[src/rtl/line_scheduler.sv]
// line_scheduler: measures the rotor period between opto frame pulses and
// spreads LINES evenly spaced line strobes over each revolution.
// Optional FIFO-underrun handling is enabled by defining LINE_SCHED_UNDERRUN_EN.
// Ports:
//   sys_clk, global_rst (sync, active-high)
//   frame_pulse, fifo_ready            : inputs
//   line_pulse, line_idx, frame_start  : line strobe outputs
//   period_o                           : last accepted period
//   running, stalled                   : scheduler state
//   line_skip, underrun_cnt            : starvation reporting
module line_scheduler #(
  parameter int LINES      = 360,
  parameter int CNT_W      = 24,
  parameter int LIDX_W     = 9,
  parameter int MIN_PERIOD = 4096
) (
  input  logic              sys_clk,
  input  logic              global_rst,
  input  logic              frame_pulse,
  input  logic              fifo_ready,
  output logic              line_pulse,
  output logic [LIDX_W-1:0] line_idx,
  output logic              frame_start,
  output logic [CNT_W-1:0]  period_o,
  output logic              running,
  output logic              stalled,
  output logic              line_skip,
  output logic [7:0]        underrun_cnt
);

  localparam int EW = LIDX_W + 1;
  localparam logic [EW-1:0]  LINES_E = EW'(LINES);
  localparam logic [CNT_W:0] LINES_C = (CNT_W+1)'(LINES);
  localparam logic [CNT_W:0] MIN_C   = (CNT_W+1)'(MIN_PERIOD);

  typedef enum logic [1:0] {
    IDLE  = 2'd0,
    MEAS  = 2'd1,
    RUN   = 2'd2,
    STALL = 2'd3
  } state_t;

  state_t             state_q, state_d;
  logic [CNT_W-1:0]   frame_cnt_q, frame_cnt_d;
  logic [CNT_W-1:0]   period_q, period_d;
  logic [CNT_W-1:0]   acc_q, acc_d;
  logic [EW-1:0]      emitted_q, emitted_d;
  logic [LIDX_W-1:0]  line_idx_q, line_idx_d;
  logic               line_pulse_q, line_pulse_d;
  logic               frame_start_q, frame_start_d;

  logic               cnt_sat;
  logic [CNT_W:0]     cnt_p1;
  logic [CNT_W-1:0]   period_new;
  logic               accept;
  logic               to_stall;
  logic               pulse_edge;
  logic               step;
  logic               due;
  logic [CNT_W:0]     acc_sum;
  logic [CNT_W-1:0]   acc_sub;

`ifdef LINE_SCHED_UNDERRUN_EN
  logic               line_skip_q, line_skip_d;
  logic [7:0]         underrun_q, underrun_d;
`else
  logic               unused_fifo_ready;
  assign unused_fifo_ready = fifo_ready;
`endif

  always_comb begin
    state_d       = state_q;
    period_d      = period_q;
    acc_d         = acc_q;
    emitted_d     = emitted_q;
    line_idx_d    = line_idx_q;
    pulse_edge    = 1'b0;
    step          = 1'b0;
    due           = 1'b0;

    cnt_sat    = &frame_cnt_q;
    cnt_p1     = {1'b0, frame_cnt_q} + 1'b1;
    // A saturated counter means the period no longer fits; clamp it.
    period_new = cnt_sat ? '1 : cnt_p1[CNT_W-1:0];
    accept     = frame_pulse &&
                 ((state_q == IDLE) || (state_q == STALL) ||
                  (cnt_p1 >= MIN_C));
    to_stall   = cnt_sat || (cnt_p1 >= {period_q, 1'b0});

    if (accept)       frame_cnt_d = '0;
    else if (cnt_sat) frame_cnt_d = frame_cnt_q;
    else              frame_cnt_d = cnt_p1[CNT_W-1:0];

    unique case (state_q)
      IDLE: begin
        if (accept) state_d = MEAS;
      end
      MEAS: begin
        if (accept) begin
          state_d    = RUN;
          period_d   = period_new;
          pulse_edge = 1'b1;
        end
      end
      RUN: begin
        if (accept) begin
          period_d   = period_new;
          pulse_edge = 1'b1;
        end else if (to_stall) begin
          state_d = STALL;
        end else begin
          step = 1'b1;
        end
      end
      STALL: begin
        if (accept) state_d = MEAS;
      end
      default: state_d = IDLE;
    endcase

    // Bresenham-style divider: acc carries the remainder so the
    // line spacing error never accumulates across a revolution.
    acc_sum = {1'b0, acc_q} + LINES_C;
    acc_sub = acc_sum[CNT_W-1:0] - period_q;

    if (pulse_edge) begin
      acc_d      = '0;
      emitted_d  = EW'(1);
      line_idx_d = '0;
      due        = 1'b1;
    end else if (step && (emitted_q < LINES_E)) begin
      if (acc_sum >= {1'b0, period_q}) begin
        acc_d      = acc_sub;
        emitted_d  = emitted_q + 1'b1;
        line_idx_d = line_idx_q + 1'b1;
        due        = 1'b1;
      end else begin
        acc_d = acc_sum[CNT_W-1:0];
      end
    end

`ifdef LINE_SCHED_UNDERRUN_EN
    line_pulse_d = due && fifo_ready;
    line_skip_d  = due && !fifo_ready;
    underrun_d   = underrun_q;
    if (line_skip_d && (underrun_q != 8'hFF))
      underrun_d = underrun_q + 1'b1;
`else
    line_pulse_d = due;
`endif
    frame_start_d = pulse_edge && line_pulse_d;
  end

  always_ff @(posedge sys_clk) begin
    if (global_rst) begin
      state_q       <= IDLE;
      frame_cnt_q   <= '0;
      period_q      <= '0;
      acc_q         <= '0;
      emitted_q     <= '0;
      line_idx_q    <= '0;
      line_pulse_q  <= 1'b0;
      frame_start_q <= 1'b0;
    end else begin
      state_q       <= state_d;
      frame_cnt_q   <= frame_cnt_d;
      period_q      <= period_d;
      acc_q         <= acc_d;
      emitted_q     <= emitted_d;
      line_idx_q    <= line_idx_d;
      line_pulse_q  <= line_pulse_d;
      frame_start_q <= frame_start_d;
    end
  end

`ifdef LINE_SCHED_UNDERRUN_EN
  always_ff @(posedge sys_clk) begin
    if (global_rst) begin
      line_skip_q <= 1'b0;
      underrun_q  <= '0;
    end else begin
      line_skip_q <= line_skip_d;
      underrun_q  <= underrun_d;
    end
  end

  assign line_skip    = line_skip_q;
  assign underrun_cnt = underrun_q;
`else
  assign line_skip    = 1'b0;
  assign underrun_cnt = 8'd0;
`endif

  assign line_pulse  = line_pulse_q;
  assign frame_start = frame_start_q;
  assign line_idx    = line_idx_q;
  assign period_o    = period_q;
  assign running     = (state_q == RUN);
  assign stalled     = (state_q == STALL);

endmodule

[config.mk]
export PLATFORM = ihp-sg13g2
export DESIGN_NAME = line_scheduler
export DESIGN_NICKNAME = d
export VERILOG_FILES = /design/src/rtl/line_scheduler.sv
export SDC_FILE = /design/constraint.sdc
export NUM_CORES = 1
export LEC_CHECK = 0
export BUFFER_PORTS_ARGS = -buffer_cell sg13g2_buf_2
export CORE_ASPECT_RATIO = 1.25
export CORE_MARGIN = 22
export CORE_UTILIZATION = 36
export CTS_CLUSTER_SIZE = 8
export DETAILED_ROUTE_END_ITERATION = 10
export GPL_ROUTABILITY_DRIVEN = 0
export PLACE_DENSITY = 0.61
export SETUP_SLACK_MARGIN = 0.05
export SLEW_MARGIN = 20
export SYNTH_ARGS = -nofsm -noshare
export SYNTH_HDL_FRONTEND = slang
export SYNTH_SLANG_ARGS = --single-unit
[constraint.sdc]
create_clock -name sys_clk -period 2.5 [get_ports sys_clk]
set_clock_uncertainty 0.1 [all_clocks]
set_input_delay 0.25 -clock sys_clk [delete_from_list [all_inputs] [get_ports sys_clk]]
set_output_delay 0.25 -clock sys_clk [all_outputs]
set_load 0.05 [all_outputs]
==> metrics.md, run 1 <==
| Metric | Value |
|---|---|
| Clock transition at path regs | 0.03 ns |
| Switching part of the total power | ~19% |
| Fin crit share | 113% |
| R2R setup slack | -0.33 ns |
| CTS tree | built |
| Switching power | 0.781 mW |
| Area occupied by registers | 4660 um2 |
| Rows | 61 |
| Die width | 229 um |
| Area grow syn2layout | 26.9% |
| Synth top cells by count | a21oi_1, nor2_1, dfrbpq_1 |
| CP Class | reg2reg |
| Finished Core Util | a little under half |
| Sequential share of the synthesized area | 30.1% |
| Drt pass-1 iters | 4 |
| HP Class | reg2reg |
| HPWL after DPL | 28,000 um |
| Gate power share | 10.2% |
| Starting density of the core | a little over a third |
| R2R cell count | 17 |
| GRT Total Usage | 7.36% |
| Vias in the first global route | 8,824 |
| Area of the mapped netlist | 15,500 um2 |
| Vias per std cell | approximately 5.9 |
| First-pass GRT wire length | 55,500 um |
| Synth Area per Inst | 13.1 um2 |
| Skew-Pair Late Insertion Delay | 0.30 ns |
| H-tree levels | 4 |
| Max-slew violation count | 0 |
| Synth top area cells | dfrbpq_1, a21oi_1, nor2_1 |
| Outcome | finished with violations |
| Final hold violation count | 0 |
| Hold EP | emitted_q[9] |
| Fmax | 353 MHz |
| Post-DRT Antenna Nets | 0 |
| Worst Path Max Fanout | 5 |
| Clock buffer depth | 2 |
| Cts bufs inserted | 17 |
| Max Cap Violations | 0 |
| Rel. slew slack | 90.2% |
| Grt ovf | 0 |
| FF+latch count, synth | 95 |
| Fillers | 2,654 |
| Fin cells | 1,593 |
| Crit Reg-Reg Endpoint | line_idx[8] |
| Post-synth top area share | 30.1% |
| Ys Warns | 1 |
| VDD IR-drop max | between 0.01 and 0.015 V |
| WHS | 0.175 ns |
| Critical Path Source Type | flip-flop |
| CP Data Required Time | 2.58 ns |
| Sequential power share | between 50% and 60% |
| Boundary pin count | 50 |
| Share of cells above drive strength 1 | 14.1% |
| Iteration-0 DRC Markers | 616 |
| Clk sinks | 95 |
| Failing checks | fanout limit, setup timing |
| Drt wl/cell | 22.2 um |
| Min-delay src | emitted_q[9] |
| Placeable core area | 42,700 um2 |
| Post-synthesis cell type count | 36 |
| Largest net degree at the start of global routing | 17 |
| WP data arrival | 2.91 ns |
| Via count | 9,344 |
| Yosys top cell by area | dfrbpq_1 |
| Die area | 63,200 um2 |
| Total Power | 4.05 mW |
| Pleak | 1540 nW |
| Root buffer cell | buf_8 |
| Worst-margin pin slew | 0.246 ns |
| Crit. Startpoint | acc_q[3] |
| I/O Buffers | 39 |
| Top-count cell post-synth | a21oi_1 |
| Clock power share | 37.6% |
| Final setup viols | 43 |
| Worst setup margin | -0.330 ns |
| Area taken by multi-input logic gates | a little over 9000 um2 |
| FF-to-FF Start | acc_q[3] |
| Initial antenna violation count | 0 |
| WL final | 35,400 um |
| Pint | approximately 3.3 mW |
| N_taps | 0 |
| Hold-fix buffers at CTS | 0 |
| Worst setup EP type | flip-flop |
| Unrepaired setup endpoints after global routing | true |
| Setup tns final | -10.13 ns |
| Tmin final | 2.83 ns |
| Post-Synthesis Cells | 1,178 |
| Placed cell count | 1,525 |
| Number of remaining DRC errors | 0 |
| Worst Hold Path Cells | 1 |
| Pwr Density | 207 nW/um2 |
| Final net count | roughly 1,600 |
| Inserted Diodes | 0 |
| Max-fanout violation count | 1 |
| Die Y | ~280 um |
| Ys flop type | dfrbpq_1 |
flip-flops by register name (all words and copies together) (netlist names):
signal / flops
period_o: 24
line_pulse: 1
emitted_q: 10
frame_start: 1
frame_cnt_q: 24
state_q: 2
acc_q: 24
line_idx: 9
cell families (layout without fill, tap and decap cells):
group	count (synthesis)	after routing	synth area share (%)
other cells	2	104	0.0939
xor+xnor	83	83	7.79
buf+inv	177	490	11.2
flops	95	95	30.1
compound gates	321	321	21.1
simple gates	487	487	28.2
mux	13	13	1.53
power groups by stage:
stage / Sequential, mW / Combinational (mW) / Clock, mW
global route: 2.12 / 0.455 / 1.61
finish: 2.12 / 0.412 / 1.52
global placement: 2.14 / 0.370 / 0
CTS: 2.12 / 0.382 / 1.55
detailed placement: 2.14 / 0.374 / 0
floorplan: 2.14 / 0.262 / 0
worst max-delay path, stage by stage, from the launching register on:
cell and delay [ns]:
dfrbpq_2 0.19, a21oi_2 0.16, a21oi_2 0.10, or3_1 0.15, and4_2 0.13, o21ai_1 0.20, nor2_2 0.07, a221oi_1 0.19
buf_2 0.16, a21oi_2 0.07, or2_1 0.13, a221oi_1 0.20, buf_2 0.15, buf_2 0.08, and4_2 0.25, nand4_1 0.16
xor2_1 0.15, nor2_2 0.05
cells in the final DEF (no fill, tap or decap), types with 7 or more instances in the layout:
cell      instances
a21o_1           20
a21oi_1         123
a21oi_2          33
a221oi_1         34
a22oi_1          27
and2_1           26
and4_1           17
buf_1           302
buf_16           17
buf_2            88
buf_4             9
buf_8            32
dfrbpq_1         89
inv_1            40
mux2_1           13
nand2_1          68
nand2_2          10
nand2b_1         29
nand3_1          52
nand4_1          17
nor2_1          143
nor2_2            7
nor2b_1          19
nor3_1           28
nor4_1           10
nor4_2            7
o21ai_1          81
or2_1            12
or3_1            19
tiehi            95
tielo             9
xnor2_1          48
xor2_1           35
metal layers:
metal   routed length, um  vias up  track usage (%)
Metal5                  0        -                0
Metal4               1780        0            0.227
Metal3              13700      294             10.4
Metal2              19900     4195             19.8
Metal1                  -     4855                -
how the worst max path moves through the flow:
stage | to | depth (start not counted) | slack, ns
after floorplan | line_idx[8] | 18 | -0.08
after global placement | acc_q[19] | 19 | -0.26
after detailed placement | acc_q[16] | 18 | -0.27
after CTS | acc_q[13] | 16 | -0.23
after global routing | acc_q[9] | 18 | -0.51
final | line_idx[8] | 17 | -0.33
stage by stage:
step	setup slack, ns	cell area, um2
4_1_cts	-0.234	19100
3_5_place_dp	-0.272	17900
3_3_place_gp	-0.262	17900
5_1_grt	-0.513	19600
6_report	-0.330	19600
2_1_floorplan	-0.0768	16300
area by class of cell:
type                       instances  share of cell area, %
clock buffer                      29                   4.26
clock inverter                     1                 0.0277
inverter                          41                   1.17
multi-input combinational        904                   47.5
sequential                        95                   23.8
tie                              104                   3.85
timing repair buffer             419                   19.4
repair_timing:
action	in CTS	in global routing
setup buffers	26	24
setup endpoints to repair	56	68
pin swaps	28	78
gates resized for setup	41	77
gates cloned	0	0
Power figures use the tool's default switching activity.
==> run 2: changes to the inputs <==
--- a/config.mk
+++ b/config.mk
@@ -5,6 +5,7 @@
 export SDC_FILE = /design/constraint.sdc
 export NUM_CORES = 1
 export LEC_CHECK = 0
+export ABC_AREA = 1
 export BUFFER_PORTS_ARGS = -buffer_cell sg13g2_buf_2
 export CORE_ASPECT_RATIO = 1.25
 export CORE_MARGIN = 22
@@ -12,7 +13,7 @@
 export CTS_CLUSTER_SIZE = 8
 export DETAILED_ROUTE_END_ITERATION = 10
 export GPL_ROUTABILITY_DRIVEN = 0
-export PLACE_DENSITY = 0.61
+export PLACE_DENSITY = 0.62
 export SETUP_SLACK_MARGIN = 0.05
 export SLEW_MARGIN = 20
 export SYNTH_ARGS = -nofsm -noshare
==> metrics.md, run 2 <==
| Metric | Value |
|---|---|
| Fmax | 333 MHz (-5.7%) |
| Iteration-0 DRC Markers | 197 (-68%) |
| Total Power | 4.65 mW (+15%) |
| R2R cell count | 29 (+12) |
| Cts bufs inserted | 17 (unchanged) |
| Final hold violation count | 0 (unchanged) |
| Area of the mapped netlist | 11,300 um2 (-27%) |
| Placeable core area | 31,000 um2 (-27%) |
| Gate power share | 21.4% (+11 points) |
| Ys flop type | dfrbpq_1 |
| Hold EP | emitted_q[4] |
| Max-fanout violation count | 1 (unchanged) |
| Max-slew violation count | 0 (unchanged) |
| Synth top cells by count | nand2_1, nor2_1, inv_1 |
| Clk sinks | 95 (unchanged) |
| Final instance area | 16,600 um2 (-15%) |
| GRT Total Usage | 6.94% (-0.41 points) |
| Fin crit share | 120% (+6.9 points) |
| Rel. slew slack | 91.2% (+1.0 points) |
| Critical Path Source Type | flip-flop |
| Pre-CTS setup slack | -0.591 ns (-0.319 ns) |
| Setup tns final | -31.55 ns (-21.42 ns) |
| Clock buffer depth | 2 (unchanged) |
| Unrepaired setup endpoints after global routing | true |
| Yosys top cell by area | dfrbpq_1 |
| Top-count cell post-synth | nand2_1 |
| Worst Hold Path Cells | 2 (+1) |
| I/O Buffers | 39 (unchanged) |
| Switching part of the total power | 21.9% (+2.6 points) |
| DP Area | 14,500 um2 (-19%) |
| Rows | 52 (-15%) |
| Post-synth top area share | 41.2% (+11 points) |
| Max Cap Violations | 0 (unchanged) |
| Vias in the first global route | 6,319 (-28%) |
| FF-to-FF Start | frame_cnt_q[0] |
| Worst Path Max Fanout | 8 (+3) |
| HPWL after DPL | 19,200 um (-31%) |
| WHS | 0.183 ns (+0.00803 ns) |
| CP Data Required Time | 2.59 ns (about the same) |
| Share of cells above drive strength 1 | 20.7% (+6.6 points) |
| Post-Synthesis Cells | 871 (-26%) |
| WL final | 24,800 um (-30%) |
| Worst setup margin | -0.501 ns (-0.171 ns) |
| Initial antenna violation count | 0 (unchanged) |
| Final net count | 1,286 (-19%) |
| R2R setup slack | -0.50 ns (-0.17 ns) |
| Die area | 49,000 um2 (-23%) |
| Pint | 3.63 mW (+11%) |
| Synth Area per Inst | 13.0 um2 (-1.2%) |
| Grt ovf | 0 (unchanged) |
| Final setup viols | 95 (+120%) |
| Skew-Pair Late Insertion Delay | 0.31 ns (about the same) |
| Most common cell after layout, fill and taps aside | buf_1 |
| Die width | 202 um (-12%) |
| WP data arrival | 3.09 ns (+0.18 ns) |
| Starting density of the core | 36.4% (+0.18 points) |
| First-pass GRT wire length | 39,700 um (-29%) |
| Worst-margin pin slew | 0.220 ns (-0.0256 ns) |
| Inserted Diodes | 0 (unchanged) |
| Clock power share | 32.4% (-5.2 points) |
| Min-delay src | emitted_q[4] |
| Area grow syn2layout | 47.1% |
| Sequential share of the synthesized area | 41.2% (+11 points) |
| Vias per std cell | 4.90 (-16%) |
| FF+latch count, synth | 95 (unchanged) |
| Crit-path max cell delay | 0.18 ns (-0.07 ns) |
| CTS tree | built |
| Via count | 6,338 (-32%) |
| Switching power | 1.02 mW (+30%) |
| VDD IR-drop max | 0.0159 V (+17%) |
| Largest net degree at the start of global routing | 17 (unchanged) |
| Failing checks | fanout limit, setup timing |
| Pleak | 997 nW (-35%) |
| Tmin final | 3.00 ns (+0.171 ns) |
| HP Class | reg2reg |
| Root buffer cell | buf_8 |
| Commonest cells after routing, fill and taps aside | buf_1, nand2_1, inv_1 |
| Post-synthesis cell type count | 36 (unchanged) |
| Pwr Density | 280 nW/um2 (+35%) |
| Worst setup EP type | flip-flop |
| Ys Warns | 1 (unchanged) |
| Boundary pin count | 50 (unchanged) |
| Clock transition at path regs | 0.03 ns (about the same) |
| Outcome | finished with violations |
| Sequential power share | 46.2% (-6.0 points) |
| Slowest-stage cell, CP | dfrbpq_2 |
| CP Class | reg2reg |
| Synth top area cells | dfrbpq_1, nand2_1, nor2_1 |
| Crit Reg-Reg Endpoint | line_idx[5] |
| Number of remaining DRC errors | 0 (unchanged) |
| Post-DRT Antenna Nets | 0 (unchanged) |
| Die Y | 242 um (-12%) |
| N_taps | 0 (unchanged) |
| Drt pass-1 iters | 4 (unchanged) |
| Drt wl/cell | 19.2 um (-14%) |
| H-tree levels | 4 (unchanged) |
run 2: worst max-delay path: cells and delay by family, from the launching register on:
| family | cells | cell delay [ns] |
|---|---|---|
| compound gates | 3 | 0.21 |
| simple gates | 20 | 1.97 |
| buf+inv | 6 | 0.43 |
| flops | 1 | 0.18 |
run 2: cell type report:
type / instances / area, um2
clock buffers: 30 / 844
inverters: 121 / 724
multi-input cells: 616 / 5990
fillers: 1859 / 14400
tie cells: 104 / 755
flip-flops and latches: 95 / 4660
clock inverters: 1 / 5.44
repair buffers: 327 / 3640
run 2: metal layers:
layer   up-vias  wire length, um  global-route usage [%]
Metal3      127             9440                    9.83
Metal1     3545                -                       -
Metal4        0              909                   0.173
Metal5        -                0                       0
Metal2     2666            14400                    18.9
run 2: timing repair:
action,CTS,global route
setup endpoints to repair,95,95
pin swaps,35,55
endpoints found under the hold margin,1,0
setup buffers,39,8
resized for setup,106,37
hold buffers,1,0
run 2: logic make-up (layout without fill, tap and decap cells):
kind of cell / after synthesis / count (layout) / synth area share (%)
simple gates: 422 / 422 / 30.2
buf+inv: 158 / 479 / 9.29
compound gates: 134 / 134 / 11.4
flops: 95 / 95 / 41.2
xor+xnor: 60 / 60 / 7.71
other cells: 2 / 104 / 0.129
run 2: how the worst max path moves through the flow:
stage | startpoint | end | slack, ns | depth (start not counted)
final | frame_cnt_q[0] | line_idx[5] | -0.50 | 29
after floorplan | frame_cnt_q[0] | emitted_q[3] | -0.42 | 26
after global placement | frame_cnt_q[2] | acc_q[6] | -0.57 | 22
after CTS | frame_cnt_q[0] | acc_q[9] | -0.45 | 25
after global routing | frame_cnt_q[2] | acc_q[4] | -0.74 | 33
after detailed placement | frame_cnt_q[2] | line_idx[4] | -0.59 | 23
run 2: power by group through the flow:
stage	sequential [mW]	combinational, mW	clock, mW
4_1_cts	2.15	0.980	1.53
5_1_grt	2.15	1.08	1.59
3_5_place_dp	2.17	0.782	0
2_1_floorplan	2.18	0.446	0
6_report	2.15	0.992	1.51
3_3_place_gp	2.17	0.776	0
run 2: through the flow:
| stage | utilization, % | std cells |
|---|---|---|
| floorplan | - | 973 |
| global route | 53.5 | 1294 |
| CTS | 52.6 | 1290 |
| finish | 53.5 | 1294 |
| global placement | 46.7 | 1224 |
| detailed placement | 46.7 | 1224 |
==> run 3: changes to the inputs <==
--- a/config.mk
+++ b/config.mk
@@ -14,6 +14,7 @@
 export DETAILED_ROUTE_END_ITERATION = 10
 export GPL_ROUTABILITY_DRIVEN = 0
 export PLACE_DENSITY = 0.62
+export REMOVE_ABC_BUFFERS = 1
 export SETUP_SLACK_MARGIN = 0.05
 export SLEW_MARGIN = 20
 export SYNTH_ARGS = -nofsm -noshare
==> metrics.md, run 3 (synthesis gave the netlist of run 2 again) <==
| Metric | Value |
|---|---|
| Initial antenna violation count | 0 (unchanged) |
| Skew-Pair Late Insertion Delay | 0.30 ns (about the same) |
| Rows | 52 (unchanged) |
| Area grow syn2layout | 45.6% |
| H-tree levels | 4 (unchanged) |
| Crit. Startpoint | frame_cnt_q[2] |
| Final instance area | 16,400 um2 (-1.0%) |
| R2R cell count | 28 (-3.4%) |
| Failing checks | fanout limit, setup timing |
| Worst Path Max Fanout | 6 (-2) |
| Finished Core Util | 53.0% (-0.54 points) |
| HPWL after DPL | 18,600 um (-2.9%) |
| Placed cell count | 1,229 (+0.41%) |
| Drt pass-1 iters | 4 (unchanged) |
| HP Class | reg2reg |
| Die Y | 242 um (unchanged) |
| N_taps | 0 (unchanged) |
| Pleak | 1020 nW (+1.9%) |
| Crit-path max cell delay | 0.20 ns (+0.02 ns) |
| Max Cap Violations | 0 (unchanged) |
| Boundary pin count | 50 (unchanged) |
| Worst setup margin | -0.416 ns (+0.0856 ns) |
| WL final | 24,900 um (+0.60%) |
| Post-DRT Antenna Nets | 0 (unchanged) |
| Final setup viols | 95 (unchanged) |
| Pwr Density | 278 nW/um2 (-0.63%) |
| Final hold violation count | 0 (unchanged) |
| VDD IR-drop max | 0.0151 V (-5.3%) |
| GRT Total Usage | 6.81% (-0.13 points) |
| Largest net degree at the start of global routing | 17 (unchanged) |
| Iteration-0 DRC Markers | 319 (+62%) |
| Min-delay src | emitted_q[4] |
| Cts bufs inserted | 17 (unchanged) |
| Commonest cells after routing, fill and taps aside | buf_1, nand2_1, inv_1 |
| Clock buffer depth | 2 (unchanged) |
| Max-fanout violation count | 1 (unchanged) |
| Final net count | 1,288 (+0.16%) |
| Total Power | 4.57 mW (-1.6%) |
| First-pass GRT wire length | 39,400 um (-0.60%) |
| Tmin final | 2.92 ns (-0.0856 ns) |
| Inserted Diodes | 0 (unchanged) |
| Drt wl/cell | 19.4 um (+1.5%) |
| Vias in the first global route | 6,396 (+1.2%) |
| Placeable core area | 31,000 um2 (unchanged) |
| Number of remaining DRC errors | 0 (unchanged) |
| Die width | 202 um (unchanged) |
| WHS | 0.178 ns (-0.00545 ns) |
| Starting density of the core | 36.4% (unchanged) |
| CTS tree | built |
| Share of cells above drive strength 1 | 21.3% (+0.57 points) |
| Root buffer cell | buf_8 |
| I/O Buffers | 39 (unchanged) |
| Fin cells | 1,283 (-0.85%) |
| Fin crit share | 117% (-3.4 points) |
| Max-slew violation count | 0 (unchanged) |
| Outcome | finished with violations |
| Clock transition at path regs | 0.03 ns (about the same) |
| Worst Hold Path Cells | 2 (unchanged) |
| CP Data Required Time | 2.58 ns (about the same) |
| Slowest-stage cell, CP | nand3b_1 |
| Rel. slew slack | 91.5% (+0.30 points) |
| Critical Path Source Type | flip-flop |
| Cell repeated most along the worst path | nand2_2 |
| FF-to-FF Start | frame_cnt_q[2] |
| WP data arrival | 3.00 ns (-0.09 ns) |
| Worst setup EP type | flip-flop |
| DP Area | 14,200 um2 (-2.3%) |
| Unrepaired setup endpoints after global routing | true |
| Die area | 49,000 um2 (unchanged) |
| Via count | 6,395 (+0.90%) |
| Clk sinks | 95 (unchanged) |
| Fmax | 343 MHz (+2.9%) |
| Most common cell after layout, fill and taps aside | buf_1 |
| CP Class | reg2reg |
| Worst-margin pin slew | 0.213 ns (-0.00752 ns) |
| Vias per std cell | 4.98 (+1.8%) |
| Grt ovf | 0 (unchanged) |
run 3: layout make-up:
type,instances,area [um2]
clock buffer,17,749
clock inverter,1,5.44
multi-input combinational,616,6040
tie,104,755
inverter,121,713
fill,1801,14600
timing repair buffer,329,3530
sequential,95,4650
run 3: timing repair:
action | in CTS | in global routing
setup buffers | 27 | 18
gates resized for setup | 77 | 123
endpoints found under the setup margin | 95 | 95
pin swaps | 41 | 30
endpoints found under the hold margin | 1 | 0
hold buffers | 1 | 0
run 3: metal layers:
| layer | share of wire, % | vias to the layer above | wire [um] | track usage [%] |
|---|---|---|---|---|
| Metal5 | 0 | - | 0 | 0 |
| Metal1 | - | 3534 | - | - |
| Metal2 | 58 | 2712 | 14400 | 18.5 |
| Metal4 | 3.9 | 0 | 973 | 0.109 |
| Metal3 | 38 | 149 | 9540 | 9.73 |
run 3: final timing paths:
kind | slack [ns] | endpoint
max | -0.42 | emitted_q[5]
min | 0.18 | emitted_q[4]
max reg2reg | -0.42 | emitted_q[5]
min reg2reg | 0.18 | emitted_q[4]
run 3: where the power goes:
group / internal [mW] / switching [mW]
clock: 0.959 / 0.473
combinational: 0.474 / 0.517
sequential: 2.12 / 0.0209
run 3: per-stage QoR:
step | TNS [ns] | setup slack [ns]
2_1_floorplan | -66.61 | -1.23
3_3_place_gp | -35.28 | -0.546
3_5_place_dp | -38.61 | -0.584
4_1_cts | -23.41 | -0.398
5_1_grt | -49.92 | -0.685
6_report | -25.86 | -0.416
run 3: critical path: cells and delay by family, from the launching register on:
kind	cells	cell delay [ns]
compound gates	3	0.30
buf+inv	4	0.26
flops	1	0.18
simple gates	21	1.93
